[src/rtl/reg_dump_tx_pkg.sv]
// Purpose : shared types and constants for the register dump serializer.
// Latency : n/a (declarations only).
// Backpressure: n/a.
//
// Contents: FSM state encoding (3-bit), BYTE_WIDTH, BYTES_PER_WORD derivation.
package reg_dump_tx_pkg;

    localparam int BYTE_WIDTH = 8;

    typedef enum logic [2:0] {
        ST_IDLE    = 3'd0,
        ST_CAPTURE = 3'd1,
        ST_SEND    = 3'd2,
        ST_ADVANCE = 3'd3,
        ST_DONE    = 3'd4
    } state_e;

    // Number of bytes a register word splits into; DATA_WIDTH is a multiple of 8.
    function automatic int bytes_per_word(input int data_width);
        return data_width / BYTE_WIDTH;
    endfunction

endpackage

[src/rtl/reg_dump_tx_if.sv]
// Purpose : groups the bank debug port, the UART TX byte stream and status.
// Latency : n/a (wires only).
// Backpressure: i_tx_ready stalls the byte stream; no other flow control.
//
// slave  : the dump engine (consumes start/debug word/ready, drives the rest).
// master : the environment (bank + UART TX + requester).
interface reg_dump_tx_if #(
    parameter int DATA_WIDTH = 32
);
    logic                  i_start;
    logic [DATA_WIDTH-1:0] i_reg_debug;
    logic                  i_tx_ready;
    logic                  o_debug;
    logic [7:0]            o_tx_data;
    logic                  o_tx_valid;
    logic                  o_busy;
    logic                  o_done;

    modport slave (
        input  i_start, i_reg_debug, i_tx_ready,
        output o_debug, o_tx_data, o_tx_valid, o_busy, o_done
    );

    modport master (
        output i_start, i_reg_debug, i_tx_ready,
        input  o_debug, o_tx_data, o_tx_valid, o_busy, o_done
    );
endinterface

[src/rtl/reg_dump_tx_word_byte_mux.sv]
// Purpose : selects byte byte_idx_i of a captured word (byte 0 = LSB).
// Latency : combinational.
// Backpressure: none.
//
// Ports: word_i (captured word), byte_idx_i (byte lane), byte_o (selected byte).
module reg_dump_tx_word_byte_mux
    import reg_dump_tx_pkg::*;
#(
    parameter int DATA_WIDTH = 32,
    parameter int IDX_W      = 2
) (
    input  logic [DATA_WIDTH-1:0] word_i,
    input  logic [IDX_W-1:0]      byte_idx_i,
    output logic [BYTE_WIDTH-1:0] byte_o
);

    assign byte_o = word_i[int'(byte_idx_i) * BYTE_WIDTH +: BYTE_WIDTH];

endmodule

[src/rtl/reg_dump_tx.sv]
// Purpose : walks every register through the bank debug counter and streams each word LSB-first as bytes.
// Latency : first byte valid 2 cycles after start; one byte per cycle while ready is high.
// Backpressure: i_tx_ready low holds o_tx_valid/o_tx_data stable indefinitely; start ignored while busy.
//
// Ports: i_clock/i_reset (async active-low) plain; bus (slave modport) carries start, debug word,
// debug-advance pulse, byte stream and busy/done status.
module reg_dump_tx
    import reg_dump_tx_pkg::*;
#(
    parameter int DATA_WIDTH = 32,
    parameter int NUM_REGS   = 32
) (
    input  logic         i_clock,
    input  logic         i_reset,
    reg_dump_tx_if.slave bus
);

    localparam int BYTES_PER_WORD = bytes_per_word(DATA_WIDTH);
    localparam int BYTE_IDX_W     = (BYTES_PER_WORD > 1) ? $clog2(BYTES_PER_WORD) : 1;
    localparam int REG_IDX_W      = (NUM_REGS > 1) ? $clog2(NUM_REGS) : 1;

    localparam logic [BYTE_IDX_W-1:0] LAST_BYTE = BYTE_IDX_W'(BYTES_PER_WORD - 1);
    localparam logic [REG_IDX_W-1:0]  LAST_REG  = REG_IDX_W'(NUM_REGS - 1);

    state_e                  state_q;
    logic [REG_IDX_W-1:0]    reg_idx_q;
    logic [REG_IDX_W-1:0]    reg_idx_d;
    logic [BYTE_IDX_W-1:0]   byte_idx_q;
    logic [BYTE_IDX_W-1:0]   byte_idx_d;
    logic [DATA_WIDTH-1:0]   word_q;
    logic                    debug_q;
    logic                    tx_valid_q;
    logic                    busy_q;
    logic                    done_q;
    logic [BYTE_WIDTH-1:0]   sel_byte;

    assign reg_idx_d  = reg_idx_q + 1'b1;
    assign byte_idx_d = byte_idx_q + 1'b1;

    reg_dump_tx_word_byte_mux #(
        .DATA_WIDTH (DATA_WIDTH),
        .IDX_W      (BYTE_IDX_W)
    ) u_mux (
        .word_i     (word_q),
        .byte_idx_i (byte_idx_q),
        .byte_o     (sel_byte)
    );

    // Outputs are registered alongside the state: each flag is set on the
    // transition into the state that owns it and cleared on the way out.
    always_ff @(posedge i_clock or negedge i_reset) begin
        if (!i_reset) begin
            state_q    <= ST_IDLE;
            reg_idx_q  <= '0;
            byte_idx_q <= '0;
            word_q     <= '0;
            debug_q    <= 1'b0;
            tx_valid_q <= 1'b0;
            busy_q     <= 1'b0;
            done_q     <= 1'b0;
        end else begin
            unique case (state_q)
                ST_IDLE: begin
                    if (bus.i_start) begin
                        state_q   <= ST_CAPTURE;
                        reg_idx_q <= '0;
                        busy_q    <= 1'b1;
                    end
                end
                ST_CAPTURE: begin
                    // The bank counter already points at reg_idx_q here.
                    word_q     <= bus.i_reg_debug;
                    byte_idx_q <= '0;
                    tx_valid_q <= 1'b1;
                    state_q    <= ST_SEND;
                end
                ST_SEND: begin
                    if (bus.i_tx_ready) begin
                        if (byte_idx_q == LAST_BYTE) begin
                            tx_valid_q <= 1'b0;
                            debug_q    <= 1'b1;
                            state_q    <= ST_ADVANCE;
                        end else begin
                            byte_idx_q <= byte_idx_d;
                        end
                    end
                end
                ST_ADVANCE: begin
                    // The bank steps on the negedge of this cycle, so the next
                    // word is ready for CAPTURE without a settle cycle. On the
                    // last register the counter wraps back to 0.
                    debug_q <= 1'b0;
                    if (reg_idx_q == LAST_REG) begin
                        done_q  <= 1'b1;
                        state_q <= ST_DONE;
                    end else begin
                        reg_idx_q <= reg_idx_d;
                        state_q   <= ST_CAPTURE;
                    end
                end
                ST_DONE: begin
                    done_q  <= 1'b0;
                    busy_q  <= 1'b0;
                    state_q <= ST_IDLE;
                end
                default: begin
                    state_q    <= ST_IDLE;
                    debug_q    <= 1'b0;
                    tx_valid_q <= 1'b0;
                    busy_q     <= 1'b0;
                    done_q     <= 1'b0;
                end
            endcase
        end
    end

    assign bus.o_debug    = debug_q;
    assign bus.o_tx_valid = tx_valid_q;
    assign bus.o_tx_data  = tx_valid_q ? sel_byte : '0;
    assign bus.o_busy     = busy_q;
    assign bus.o_done     = done_q;

endmodule

[src/flat_wrapper.sv]
// flat-port wrapper written by rule: the top's interface ports become plain ports
module reg_dump_tx_flat import reg_dump_tx_pkg::*;
#(
    parameter int DATA_WIDTH = 32,
    parameter int NUM_REGS   = 32
)
  (i_clock, i_reset, bus_i_start, bus_i_reg_debug, bus_i_tx_ready, bus_o_debug, bus_o_tx_data, bus_o_tx_valid, bus_o_busy, bus_o_done);
  reg_dump_tx_if #(.DATA_WIDTH(DATA_WIDTH)) bus_i ();
  input  logic i_clock;
  input  logic i_reset;
  input wire logic [$bits(bus_i.i_start)-1:0] bus_i_start;
  input wire logic [$bits(bus_i.i_reg_debug)-1:0] bus_i_reg_debug;
  input wire logic [$bits(bus_i.i_tx_ready)-1:0] bus_i_tx_ready;
  output wire logic [$bits(bus_i.o_debug)-1:0] bus_o_debug;
  output wire logic [$bits(bus_i.o_tx_data)-1:0] bus_o_tx_data;
  output wire logic [$bits(bus_i.o_tx_valid)-1:0] bus_o_tx_valid;
  output wire logic [$bits(bus_i.o_busy)-1:0] bus_o_busy;
  output wire logic [$bits(bus_i.o_done)-1:0] bus_o_done;
  assign bus_i.i_start = bus_i_start;
  assign bus_i.i_reg_debug = bus_i_reg_debug;
  assign bus_i.i_tx_ready = bus_i_tx_ready;
  assign bus_o_debug = bus_i.o_debug;
  assign bus_o_tx_data = bus_i.o_tx_data;
  assign bus_o_tx_valid = bus_i.o_tx_valid;
  assign bus_o_busy = bus_i.o_busy;
  assign bus_o_done = bus_i.o_done;
  reg_dump_tx #(.DATA_WIDTH(DATA_WIDTH), .NUM_REGS(NUM_REGS)) u_core (.i_clock(i_clock), .i_reset(i_reset), .bus(bus_i));
endmodule
[config.mk]
export PLATFORM = ihp-sg13g2
export DESIGN_NAME = reg_dump_tx_flat
export DESIGN_NICKNAME = d
export VERILOG_FILES = /design/src/rtl/reg_dump_tx_pkg.sv /design/src/rtl/reg_dump_tx_if.sv /design/src/rtl/reg_dump_tx_word_byte_mux.sv /design/src/rtl/reg_dump_tx.sv /design/src/flat_wrapper.sv
export SDC_FILE = /design/constraint.sdc
export NUM_CORES = 1
export LEC_CHECK = 0
export BUFFER_PORTS_ARGS = -buffer_cell sg13g2_buf_2
export CAP_MARGIN = 20
export CORE_MARGIN = 20
export CORE_UTILIZATION = 43
export DETAILED_ROUTE_END_ITERATION = 8
export PLACE_DENSITY = 0.78
export SLEW_MARGIN = 20
export SYNTH_ARGS = -nofsm -noshare
export SYNTH_HDL_FRONTEND = slang
export SYNTH_SLANG_ARGS = --single-unit
[constraint.sdc]
create_clock -name i_clock -period 1.3 [get_ports i_clock]
set_clock_uncertainty 0.05 [all_clocks]
set_input_delay 0.13 -clock i_clock [delete_from_list [all_inputs] [get_ports i_clock]]
set_output_delay 0.13 -clock i_clock [all_outputs]
set_load 0.01 [all_outputs]
==> results.txt, run 1 <==
slew margin rel. = 0.898
Syn Nets = 202
Synth top cells by count = dfrbpq_1 (46), mux2_1 (30), and2_1 (10), o21ai_1 (9), mux4_1 (8)
Hold Path Depth = 2
final WL = 6570 um
Power Density = 1210 nW/um2
Clk Latency, worst-skew pair = 230 ps
R2R depth = 4
pin count of the biggest net entering global routing = 9
CTS tree = built
clock transition at the registers of the reported paths = 40 ps
max-fanout violation count = 0
crit-path max cell delay = 290 ps
Synth area leader = dfrbpq_1
DRC violations left = 0
Top cell by count, worst path = buf_2
CTS Buf Count = 9
Clock Path Buffers = 2
post-layout min period = 1210 ps
GRT Total Usage = 0.0515
drt wl/cell = 27.9 um
most frequent cell after synthesis = dfrbpq_1
area delta synth->final = 15.2%
ant diodes = 0
hold crit path type = in -> reg
n_taps = 0
CP max FO = 8
crit share post-route = 0.933
top cells by area, synth = dfrbpq_1 (57%), mux2_1 (14%), mux4_1 (7.8%)
Final ANT Viol Nets = 0
crit-path cells = buf_2, mux4_1, and2_1, buf_2
full die area = 18400 um2
worst endpoint required time = 1120 ps
CP max stage cell = dfrbpq_1
Final HPWL DP = 5210 um
die height = 136 um
share of the synthesized area in the top cell type = 0.574
count of pins over their slew limit = 0
Avg Cell Area, Syn = 23.7 um2
# H-tree levels = 3
crit start category = flip-flop
initial antenna violation count = 0
Setup-failing EPs final = 0
FP Rows = 24
fmax = 0.825 GHz
Mapped Cells = 166
clock root cell = buf_4
crit path DAT = 1030 ps
first-pass GRT wire length = 10200 um
Yosys reg bits = 46
initial core utilization = 0.456
LEAKAGE = 286 nW
I/O pins = 48
CTS sink cnt = 46
DR iter-0 viols = 54
Final Hold Viols = 0
Chip Width = 136 um
sequential area share after synthesis = 0.574
Post-synth top flop = dfrbpq_1
Yosys Warn Count = 1
Max-Cap Viols = 0
GR Overflow Total = 0
Post-Route Setup TNS = 0 ps
via count = 1433
cell area after synthesis = 3930 um2
measured slew at the worst slew-check pin = 255 ps
status = complete, no violations
Finished Layout Cells = 235
routability cong. = 0.492
Placed Cells incl. Taps = 224
CORE AREA = 8620 um2
vias in the first global route = 1624
hold_buf cts = 0
Final nets = 271
CP Class = reg -> out
Unique masters post-synth = 27
VDD IR-drop max = 6620 uV
Pre-antenna DRT Iters = 4
layout cell share with drive strength beyond 1 = 0.277
RSZ-0062 raised after global routing = no
vias per cell = 6.10
CP Capture Type = output port
IO Port Bufs = 47
## critical path: cells and delay by family (launching register included)
kind,cells,cell delay [ps]
buf+inv,2,270
flops,1,290
mux,1,170
simple gates,1,80
## through the flow
step	worst slack, ps	power, W	instance area [um2]	util	hold WS (ps)
finish	87.7	0.00547	4530	0.525	41.0
global route	21.3	0.00575	4530	0.525	17.5
CTS	71.5	0.00554	4530	0.525	26.7
detailed placement	169	0.00497	4380	0.508	239
global placement	230	0.00491	4380	0.508	230
floorplan	374	0.00449	3930	-	177
## sequential cells by signal, summed over array words and instances (netlist names)
name,count
u_core.byte_idx_q,2
u_core.bus.o_tx_valid,1
u_core.state_q,3
u_core.bus.o_done,1
u_core.bus.o_busy,1
u_core.bus.o_debug,1
u_core.reg_idx_q,5
u_core.word_q,32
## power by group
group | switching, W | total [W] | internal [W]
logic | 0.000685 | 0.00182 | 0.00113
clock network | 0.000285 | 0.000544 | 0.000259
registers | 0.000304 | 0.00311 | 0.00281
total | 0.00127 | 0.00547 | 0.00420
## per-layer routing
| layer | part of all wire | wire, um | up-vias | global-route usage |
|---|---|---|---|---|
| Metal4 | 0.030 | 198 | 2 | 0.00130 |
| Metal3 | 0.42 | 2780 | 29 | 0.0794 |
| Metal2 | 0.54 | 3580 | 638 | 0.132 |
| Metal5 | 0.0011 | 7 | - | 0 |
| Metal1 | - | - | 764 | - |
## cells in the final DEF (no fill, tap or decap), drive strengths merged
| master | n |
|---|---|
| a21o | 1 |
| nand3 | 5 |
| nor3 | 2 |
| buf | 78 |
| nand2 | 6 |
| inv | 8 |
| nand2b | 5 |
| and2 | 10 |
| and4 | 1 |
| a221oi | 1 |
| or3 | 1 |
| mux4 | 8 |
| o21ai | 9 |
| or2 | 2 |
| nand3b | 1 |
| nor2 | 7 |
| mux2 | 32 |
| xnor2 | 1 |
| xor2 | 3 |
| dfrbpq | 46 |
| nor2b | 1 |
| a21oi | 7 |
## path summary, 6_finish.rpt
kind	start	slack, ps	to
worst max-delay path	u_core.byte_idx_q[1]	90	bus_o_tx_data[2]
worst min-delay path	bus_i_reg_debug[9]	40	u_core.word_q[9]
worst max register to register	u_core.state_q[0]	150	u_core.word_q[4]
worst min register to register	u_core.bus.o_busy	240	u_core.bus.o_busy
max in group asynchronous	i_reset	760	u_core.word_q[19]
min in group asynchronous	i_reset	90	u_core.word_q[16]
## repair_timing
action	in CTS	in global routing
setup buffers	0	0
endpoints found under the setup margin	4	0
resized for setup	2	0
## layout make-up
class	instances	area, um2
fillers	461	4100
clock buffers	9	131
multi-input cells	103	1490
inverters	6	32.7
repair buffers	69	608
flip-flops and latches	46	2260
clock inverters	2	10.9
## cells by family after synthesis
| logic type | count (synthesis) | synth area share |
|---|---|---|
| and+or+nand+nor | 41 | 0.0942 |
| muxes | 40 | 0.226 |
| buffers and inverters | 17 | 0.0471 |
| xor gates and xnor gates | 4 | 0.0148 |
| AOI/OAI and AO/OA | 18 | 0.0439 |
| DFF | 46 | 0.574 |
(Power assumes the default switching activity.)
==> run 2, diff against run 1 <==
--- a/config.mk
+++ b/config.mk
@@ -10,6 +10,7 @@
 export CORE_MARGIN = 20
 export CORE_UTILIZATION = 43
 export DETAILED_ROUTE_END_ITERATION = 8
+export GPL_TIMING_DRIVEN = 0
 export PLACE_DENSITY = 0.78
 export SLEW_MARGIN = 20
 export SYNTH_ARGS = -nofsm -noshare
==> constraint.sdc (replaced) <==
create_clock -name i_clock -period 1.3 [get_ports i_clock]
set_clock_uncertainty 0.05 [all_clocks]
set_input_delay 0.065 -clock i_clock [delete_from_list [all_inputs] [get_ports i_clock]]
set_output_delay 0.065 -clock i_clock [all_outputs]
set_load 0.01 [all_outputs]
==> run 2 against run 1 <==
Effect of this change: non-clock buffer count increased by 43; sequential cell count unchanged; routed wire length increased by 15%; critical path type is now reg -> reg; largest cell class unchanged.
==> results.txt, run 2 (same netlist as run 1, synthesis figures left out) <==
layout cell share with drive strength beyond 1 = 0.266 (was 0.277)
vias per cell = 5.80 (was 6.10)
max-fanout violation count = 0 (unchanged)
die height = 136 um (unchanged)
Final nets = 314 (was 271)
CORE AREA = 8620 um2 (unchanged)
initial core utilization = 0.456 (unchanged)
# H-tree levels = 3 (unchanged)
Hold Path Depth = 2 (unchanged)
CTS tree = built (unchanged)
Setup-failing EPs final = 0 (unchanged)
Max-Cap Viols = 0 (unchanged)
crit start category = flip-flop (unchanged)
via count = 1612 (was 1433)
commonest non-fill, non-tap cell in the layout = buf_2 (unchanged)
RR Startpoint = u_core.state_q[0] (unchanged)
status = complete, no violations (unchanged)
fmax = 0.818 GHz (was 0.825 GHz)
pin count of the biggest net entering global routing = 9 (unchanged)
VDD IR-drop max = 14100 uV (was 6620 uV)
Pre-antenna DRT Iters = 5 (was 4)
Final Hold Viols = 0 (unchanged)
measured slew at the worst slew-check pin = 229 ps (was 255 ps)
clock root cell = buf_4 (unchanged)
most frequent cells in the layout = buf_2 (52), dfrbpq_1 (46), dlygate4sd3_1 (35) (was buf_2 (50), dfrbpq_1 (45), mux2_1 (30))
hold crit path type = reg -> reg (was in -> reg)
CTS sink cnt = 46 (unchanged)
total power = 0.00581 W (was 0.00547 W)
count of pins over their slew limit = 0 (unchanged)
RSZ-0062 raised after global routing = no (unchanged)
I/O pins = 48 (unchanged)
crit path DAT = 1280 ps (was 1030 ps)
CP max FO = 8 (unchanged)
reg2reg end = u_core.word_q[0] (was u_core.word_q[4])
CP Capture Type = flip-flop (was output port)
slew margin rel. = 0.909 (was 0.898)
DP Area = 4490 um2 (was 4380 um2)
R2R depth = 7 (was 4)
Hold Worst Slack = 245 ps (was 41.0 ps)
reg2reg setup slack = 80 ps (was 150 ps)
worst endpoint required time = 1360 ps (was 1120 ps)
vias in the first global route = 1693 (was 1624)
Power Density = 1110 nW/um2 (was 1210 nW/um2)
hold path start = u_core.bus.o_busy (was bus_i_reg_debug[9])
Final HPWL DP = 5750 um (was 5210 um)
Final Core Density = 0.609 (was 0.525)
Final ANT Viol Nets = 0 (unchanged)
GRT Total Usage = 0.0587 (was 0.0515)
Clock Path Buffers = 2 (unchanged)
final worst setup slack = 78.0 ps (was 87.7 ps)
full die area = 18400 um2 (unchanged)
GR Overflow Total = 0 (unchanged)
CP Class = reg -> reg (was reg -> out)
initial antenna violation count = 0 (unchanged)
first-pass GRT wire length = 11600 um (was 10200 um)
pre-CTS setup slack = -181 ps (was 169 ps)
post-layout min period = 1220 ps (was 1210 ps)
ant diodes = 0 (unchanged)
n_taps = 0 (unchanged)
Top reg by flops = u_core.word_q (unchanged)
crit share post-route = 0.940 (was 0.933)
IO Port Bufs = 47 (unchanged)
area delta synth->final = 33.7% (was 15.2%)
FP Rows = 24 (unchanged)
DR iter-0 viols = 73 (was 54)
CTS Buf Count = 9 (unchanged)
Top Registers = u_core.word_q: 32 flops, u_core.reg_idx_q: 5 flops, u_core.state_q: 3 flops (unchanged)
routability cong. = 0.499 (was 0.492)
LEAKAGE = 260 nW (was 286 nW)
final WL = 7570 um (was 6570 um)
DRC violations left = 0 (unchanged)
clock transition at the registers of the reported paths = 50 ps (was 40 ps)
max FFs per register = 32 (unchanged)
Clk Latency, worst-skew pair = 230 ps (about the same)
final instance area = 5250 um2 (was 4530 um2)
drt wl/cell = 27.2 um (was 27.9 um)
Chip Width = 136 um (unchanged)
Worst Hold Endpoint = u_core.bus.o_busy (was u_core.word_q[9])
-- run 2: what timing repair did --
item	in CTS	in global routing
hold endpoints to repair	35	0
setup buffers	1	0
gates resized for setup	7	5
pin swaps	1	1
hold buffers	35	0
setup endpoints to repair	32	25
-- run 2: final cells by class --
class                      instances  area (um2)
clock inverter                     2        10.9
inverter                           6        32.7
clock buffer                       9         131
timing repair buffer             101        1180
buffer                            11         152
sequential                        46        2250
fill                             405        3370
multi-input combinational        103        1490
-- run 2: worst max-delay path, cell delays in order (launching register included) --
cell	delay, ps
dfrbpq_1	200
buf_8	80
buf_2	120
nand2b_2	90
nor2_2	150
buf_8	120
buf_4	130
mux2_1	170
-- run 2: routing by layer --
metal   routed length (um)  share of wire  up-vias  GRT usage
Metal2                4380           0.58      743      0.160
Metal3                3100           0.41       15     0.0843
Metal5                   0              0        -          0
Metal1                   -              -      854          -
Metal4                  87          0.011        0          0
-- run 2: power breakdown --
part           internal (W)  switching, W
logic               0.00136      0.000840
registers           0.00280      0.000236
clock network      0.000259      0.000307
total               0.00442       0.00138
-- run 2: worst max path at each step --
stage,startpoint,endpoint,slack [ps],cells past startpoint
floorplan,u_core.state_q[0],u_core.word_q[24],370,5
detailed placement,u_core.state_q[0],u_core.word_q[23],-180,7
global placement,u_core.state_q[0],u_core.word_q[22],280,5
CTS,u_core.state_q[0],u_core.word_q[0],30,7
finish,u_core.state_q[0],u_core.word_q[0],80,7
global route,u_core.state_q[0],u_core.word_q[0],20,7
-- run 2: stage by stage --
| stage | std cells | TNS, ps |
|---|---|---|
| 6_report | 278 | 0 |
| 5_1_grt | 278 | 0 |
| 4_1_cts | 278 | 0 |
| 3_5_place_dp | 231 | -4210 |
| 3_3_place_gp | 213 | 0 |
| 2_1_floorplan | 166 | 0 |
==> run 3, diff against run 2 <==
--- a/config.mk
+++ b/config.mk
@@ -11,8 +11,9 @@
 export CORE_UTILIZATION = 43
 export DETAILED_ROUTE_END_ITERATION = 8
 export GPL_TIMING_DRIVEN = 0
-export PLACE_DENSITY = 0.78
+export PLACE_DENSITY = 0.81
 export SLEW_MARGIN = 20
 export SYNTH_ARGS = -nofsm -noshare
 export SYNTH_HDL_FRONTEND = slang
+export SYNTH_HIERARCHICAL = 1
 export SYNTH_SLANG_ARGS = --single-unit
==> constraint.sdc (replaced) <==
create_clock -name i_clock -period 1.1 [get_ports i_clock]
set_clock_uncertainty 0.05 [all_clocks]
set_input_delay 0.055 -clock i_clock [delete_from_list [all_inputs] [get_ports i_clock]]
set_output_delay 0.055 -clock i_clock [all_outputs]
set_load 0.01 [all_outputs]
==> run 3 against run 2 <==
Effect of this change: synthesized area barely moved; combinational power rose by 5%; synthesized cell count fell by 1.2%; critical path depth fell by 3; design area fell by 0.76%; count of clock-buffer cells in the layout did not move; via count fell by 4.8%; global-route usage rose by 0.12 points; first-iteration DRC count rose by 15%; largest power group unchanged.
==> results.txt, run 3 <==
top cells by area, synth = dfrbpq_1 (57%), mux2_1 (15%), mux4_1 (7.8%) (was dfrbpq_1 (57%), mux2_1 (14%), mux4_1 (7.8%))
switch share = 0.228 (was 0.238)
Post-synth top flop = dfrbpq_1 (unchanged)
routability cong. = 0.547 (was 0.499)
Internal = 0.00505 W (was 0.00442 W)
crit share post-route = 0.962
Clock Path Buffers = 2 (unchanged)
drt wl/cell = 28.6 um (was 27.2 um)
Synth top cells by count = dfrbpq_1 (46), mux2_1 (32), and2_1 (10), nor2_1 (10) (was dfrbpq_1 (46), mux2_1 (30), and2_1 (10), o21ai_1 (9), mux4_1 (8))
status = complete, no violations (unchanged)
crit start category = flip-flop (unchanged)
initial antenna violation count = 0 (unchanged)
GRT Total Usage = 0.0599 (was 0.0587)
slew margin rel. = 0.907 (was 0.909)
hold path start = bus_i_start (was u_core.bus.o_busy)
n_taps = 0 (unchanged)
worst endpoint required time = 1000 ps (was 1360 ps)
Clk pwr share = 0.101 (was 0.098)
CORE AREA = 8620 um2 (unchanged)
max-fanout violation count = 0 (unchanged)
Avg Cell Area, Syn = 24.0 um2 (was 23.7 um2)
# H-tree levels = 3 (unchanged)
Clk Latency, worst-skew pair = 230 ps (about the same)
count of pins over their slew limit = 0 (unchanged)
LEAKAGE = 257 nW (was 260 nW)
Placed Cells incl. Taps = 225 (was 231)
layout cell share with drive strength beyond 1 = 0.276 (was 0.266)
pin count of the biggest net entering global routing = 9 (unchanged)
Final HPWL DP = 5460 um (was 5750 um)
most frequent cell after synthesis = dfrbpq_1 (unchanged)
Finished Layout Cells = 272 (was 278)
Gate power share = 0.354 (was 0.379)
final WL = 7770 um (was 7570 um)
ant diodes = 0 (unchanged)
VDD IR-drop max = 19700 uV (was 14100 uV)
Setup-failing EPs final = 0 (unchanged)
CP Class = reg -> out (was reg -> reg)
commonest non-fill, non-tap cell in the layout = buf_2 (unchanged)
main combinational cell family by area after synthesis = multiplexers (unchanged)
CP max FO = 8 (unchanged)
Syn Nets = 200 (was 202)
first-pass GRT wire length = 11600 um (unchanged)
CTS Buf Count = 9 (unchanged)
Final ANT Viol Nets = 0 (unchanged)
Synth area leader = dfrbpq_1 (unchanged)
Switching Power = 0.00149 W (was 0.00138 W)
cell area after synthesis = 3930 um2 (about the same)
XOR/XNOR share of the synthesized area = 0.0111 (was 0.0148)
final worst setup slack = 41.4 ps (was 78.0 ps)
RSZ-0062 raised after global routing = yes (was no)
GR Overflow Total = 0 (unchanged)
initial core utilization = 0.456 (about the same)
Top Registers = u_core/word_q: 32 flops, u_core/reg_idx_q: 5 flops, u_core/state_q: 3 flops (was u_core.word_q: 32 flops, u_core.reg_idx_q: 5 flops, u_core.state_q: 3 flops)
DP Area = 4460 um2 (was 4490 um2)
die height = 136 um (about the same)
pre-CTS setup slack = -46.4 ps (was -181 ps)
clock root cell = buf_4 (unchanged)
vias per cell = 5.64 (was 5.80)
FP Rows = 24 (unchanged)
I/O pins = 48 (unchanged)
Hold Worst Slack = 37.0 ps (was 245 ps)
Max-Cap Viols = 0 (unchanged)
Power Density = 1250 nW/um2 (was 1110 nW/um2)
Final Hold Viols = 0 (unchanged)
clock transition at the registers of the reported paths = 50 ps (about the same)
full die area = 18400 um2 (about the same)
max FFs per register = 32 (unchanged)
Yosys Warn Count = 5 (was 1)
measured slew at the worst slew-check pin = 233 ps (was 229 ps)
Pre-antenna DRT Iters = 4 (was 5)
Simple-Gate Fraction of Synth Area = 0.0983 (was 0.0942)
CTS sink cnt = 46 (unchanged)
post-synthesis mux area share = 0.230 (was 0.226)
area delta synth->final = 32.6% (was 33.7%)
share of the synthesized area in the top cell type = 0.573 (was 0.574)
sequential area share after synthesis = 0.573 (was 0.574)
fmax = 0.945 GHz
CTS tree = built (unchanged)
Final nets = 308 (was 314)
Mapped Cells = 164 (was 166)
via count = 1534 (was 1612)
IO Port Bufs = 47 (unchanged)
crit path DAT = 950 ps (was 1280 ps)
Post-Route Setup TNS = 0 ps (unchanged)
Top reg by flops = u_core/word_q (was u_core.word_q)
Yosys reg bits = 46 (unchanged)
DRC violations left = 0 (unchanged)
Chip Width = 136 um (about the same)
final instance area = 5210 um2 (was 5250 um2)
hold crit path type = in -> reg (was reg -> reg)
most frequent cells in the layout = buf_2 (53), dfrbpq_1 (45), dlygate4sd3_1 (33) (was buf_2 (52), dfrbpq_1 (46), dlygate4sd3_1 (35))
CP Capture Type = output port (was flip-flop)
Seq pwr share = 0.545 (was 0.523)
vias in the first global route = 1730 (was 1693)
Unique masters post-synth = 28 (was 27)
complex-gate fraction of the synthesized area = 0.0475 (was 0.0439)
post-layout min period = 1060 ps
DR iter-0 viols = 84 (was 73)
worst setup path startpoint = u_core/byte_idx_q[0] (was u_core.state_q[0])
RR Startpoint = u_core/state_q[2] (was u_core.state_q[0])
## run 3: cell count changes after synthesis, sizes merged, moves of 2 or more
| cell | previous run | this run |
|---|---|---|
| inv | 6 | 2 |
| and3 | 0 | 3 |
| nand3 | 5 | 2 |
| nor2 | 7 | 10 |
| xor2 | 3 | 0 |
| nand2b | 5 | 3 |
| xnor2 | 1 | 3 |
## run 3: metal layers
layer,share of wire,routed length [um],up-vias,global-route usage
Metal1,-,-,847,-
Metal2,0.55,4260,675,0.147
Metal3,0.45,3460,12,0.0981
Metal4,0.0063,49,0,0
Metal5,0,0,-,0
## run 3: final cells by class
cell class | count | area (um2)
Fill cell | 417 | 3410
Sequential cell | 46 | 2260
Multi-Input combinational cell | 106 | 1530
Timing Repair Buffer | 97 | 1110
Buffer | 10 | 160
Clock buffer | 9 | 131
Clock inverter | 2 | 10.9
Inverter | 2 | 10.9
## run 3: power by group through the flow
stage,registers [W],logic (W),clock network (W)
3_5_place_dp,0.00359,0.00217,0
3_3_place_gp,0.00356,0.00208,0
2_1_floorplan,0.00349,0.00161,0
4_1_cts,0.00357,0.00226,0.000673
5_1_grt,0.00362,0.00250,0.000728
6_report,0.00356,0.00232,0.000661
## run 3: worst paths after layout
kind | to | slack [ps] | cells after the start
min in group asynchronous | u_core/word_q[20] | 120 | 2
hold reg to reg | u_core/bus.o_busy | 250 | 2
setup / recovery | bus_o_tx_data[0] | 40 | 4
hold / removal | u_core/reg_idx_q[4] | 40 | 4
max in group asynchronous | u_core/byte_idx_q[1] | 320 | 4
setup reg to reg | u_core/word_q[5] | 60 | 5
## run 3: repair_timing
| item | CTS | global route |
|---|---|---|
| setup endpoints to repair | 24 | 27 |
| resized for setup | 5 | 6 |
| hold endpoints to repair | 33 | 0 |
| setup buffers | 0 | 3 |
| hold buffers | 33 | 0 |
| pin swaps | 0 | 1 |
| gates cloned | 0 | 0 |
## run 3: logic make-up after synthesis
| group | after synthesis |
|---|---|
| compound gates | 19 |
| xor+xnor | 3 |
| simple gates | 43 |
| buf+inv | 12 |
| mux | 41 |
| flops | 46 |
## run 3: per-stage QoR
step,utilization,power [W]
2_1_floorplan,-,0.00510
3_3_place_gp,0.505,0.00565
3_5_place_dp,0.517,0.00576
4_1_cts,0.598,0.00650
5_1_grt,0.605,0.00685
6_report,0.605,0.00654
## run 3: worst max-delay path, cell delays in order, from the launching register on
cell and delay [ps]:
dfrbpq_2 230, buf_16 110, mux4_1 220, and2_1 90, buf_2 80
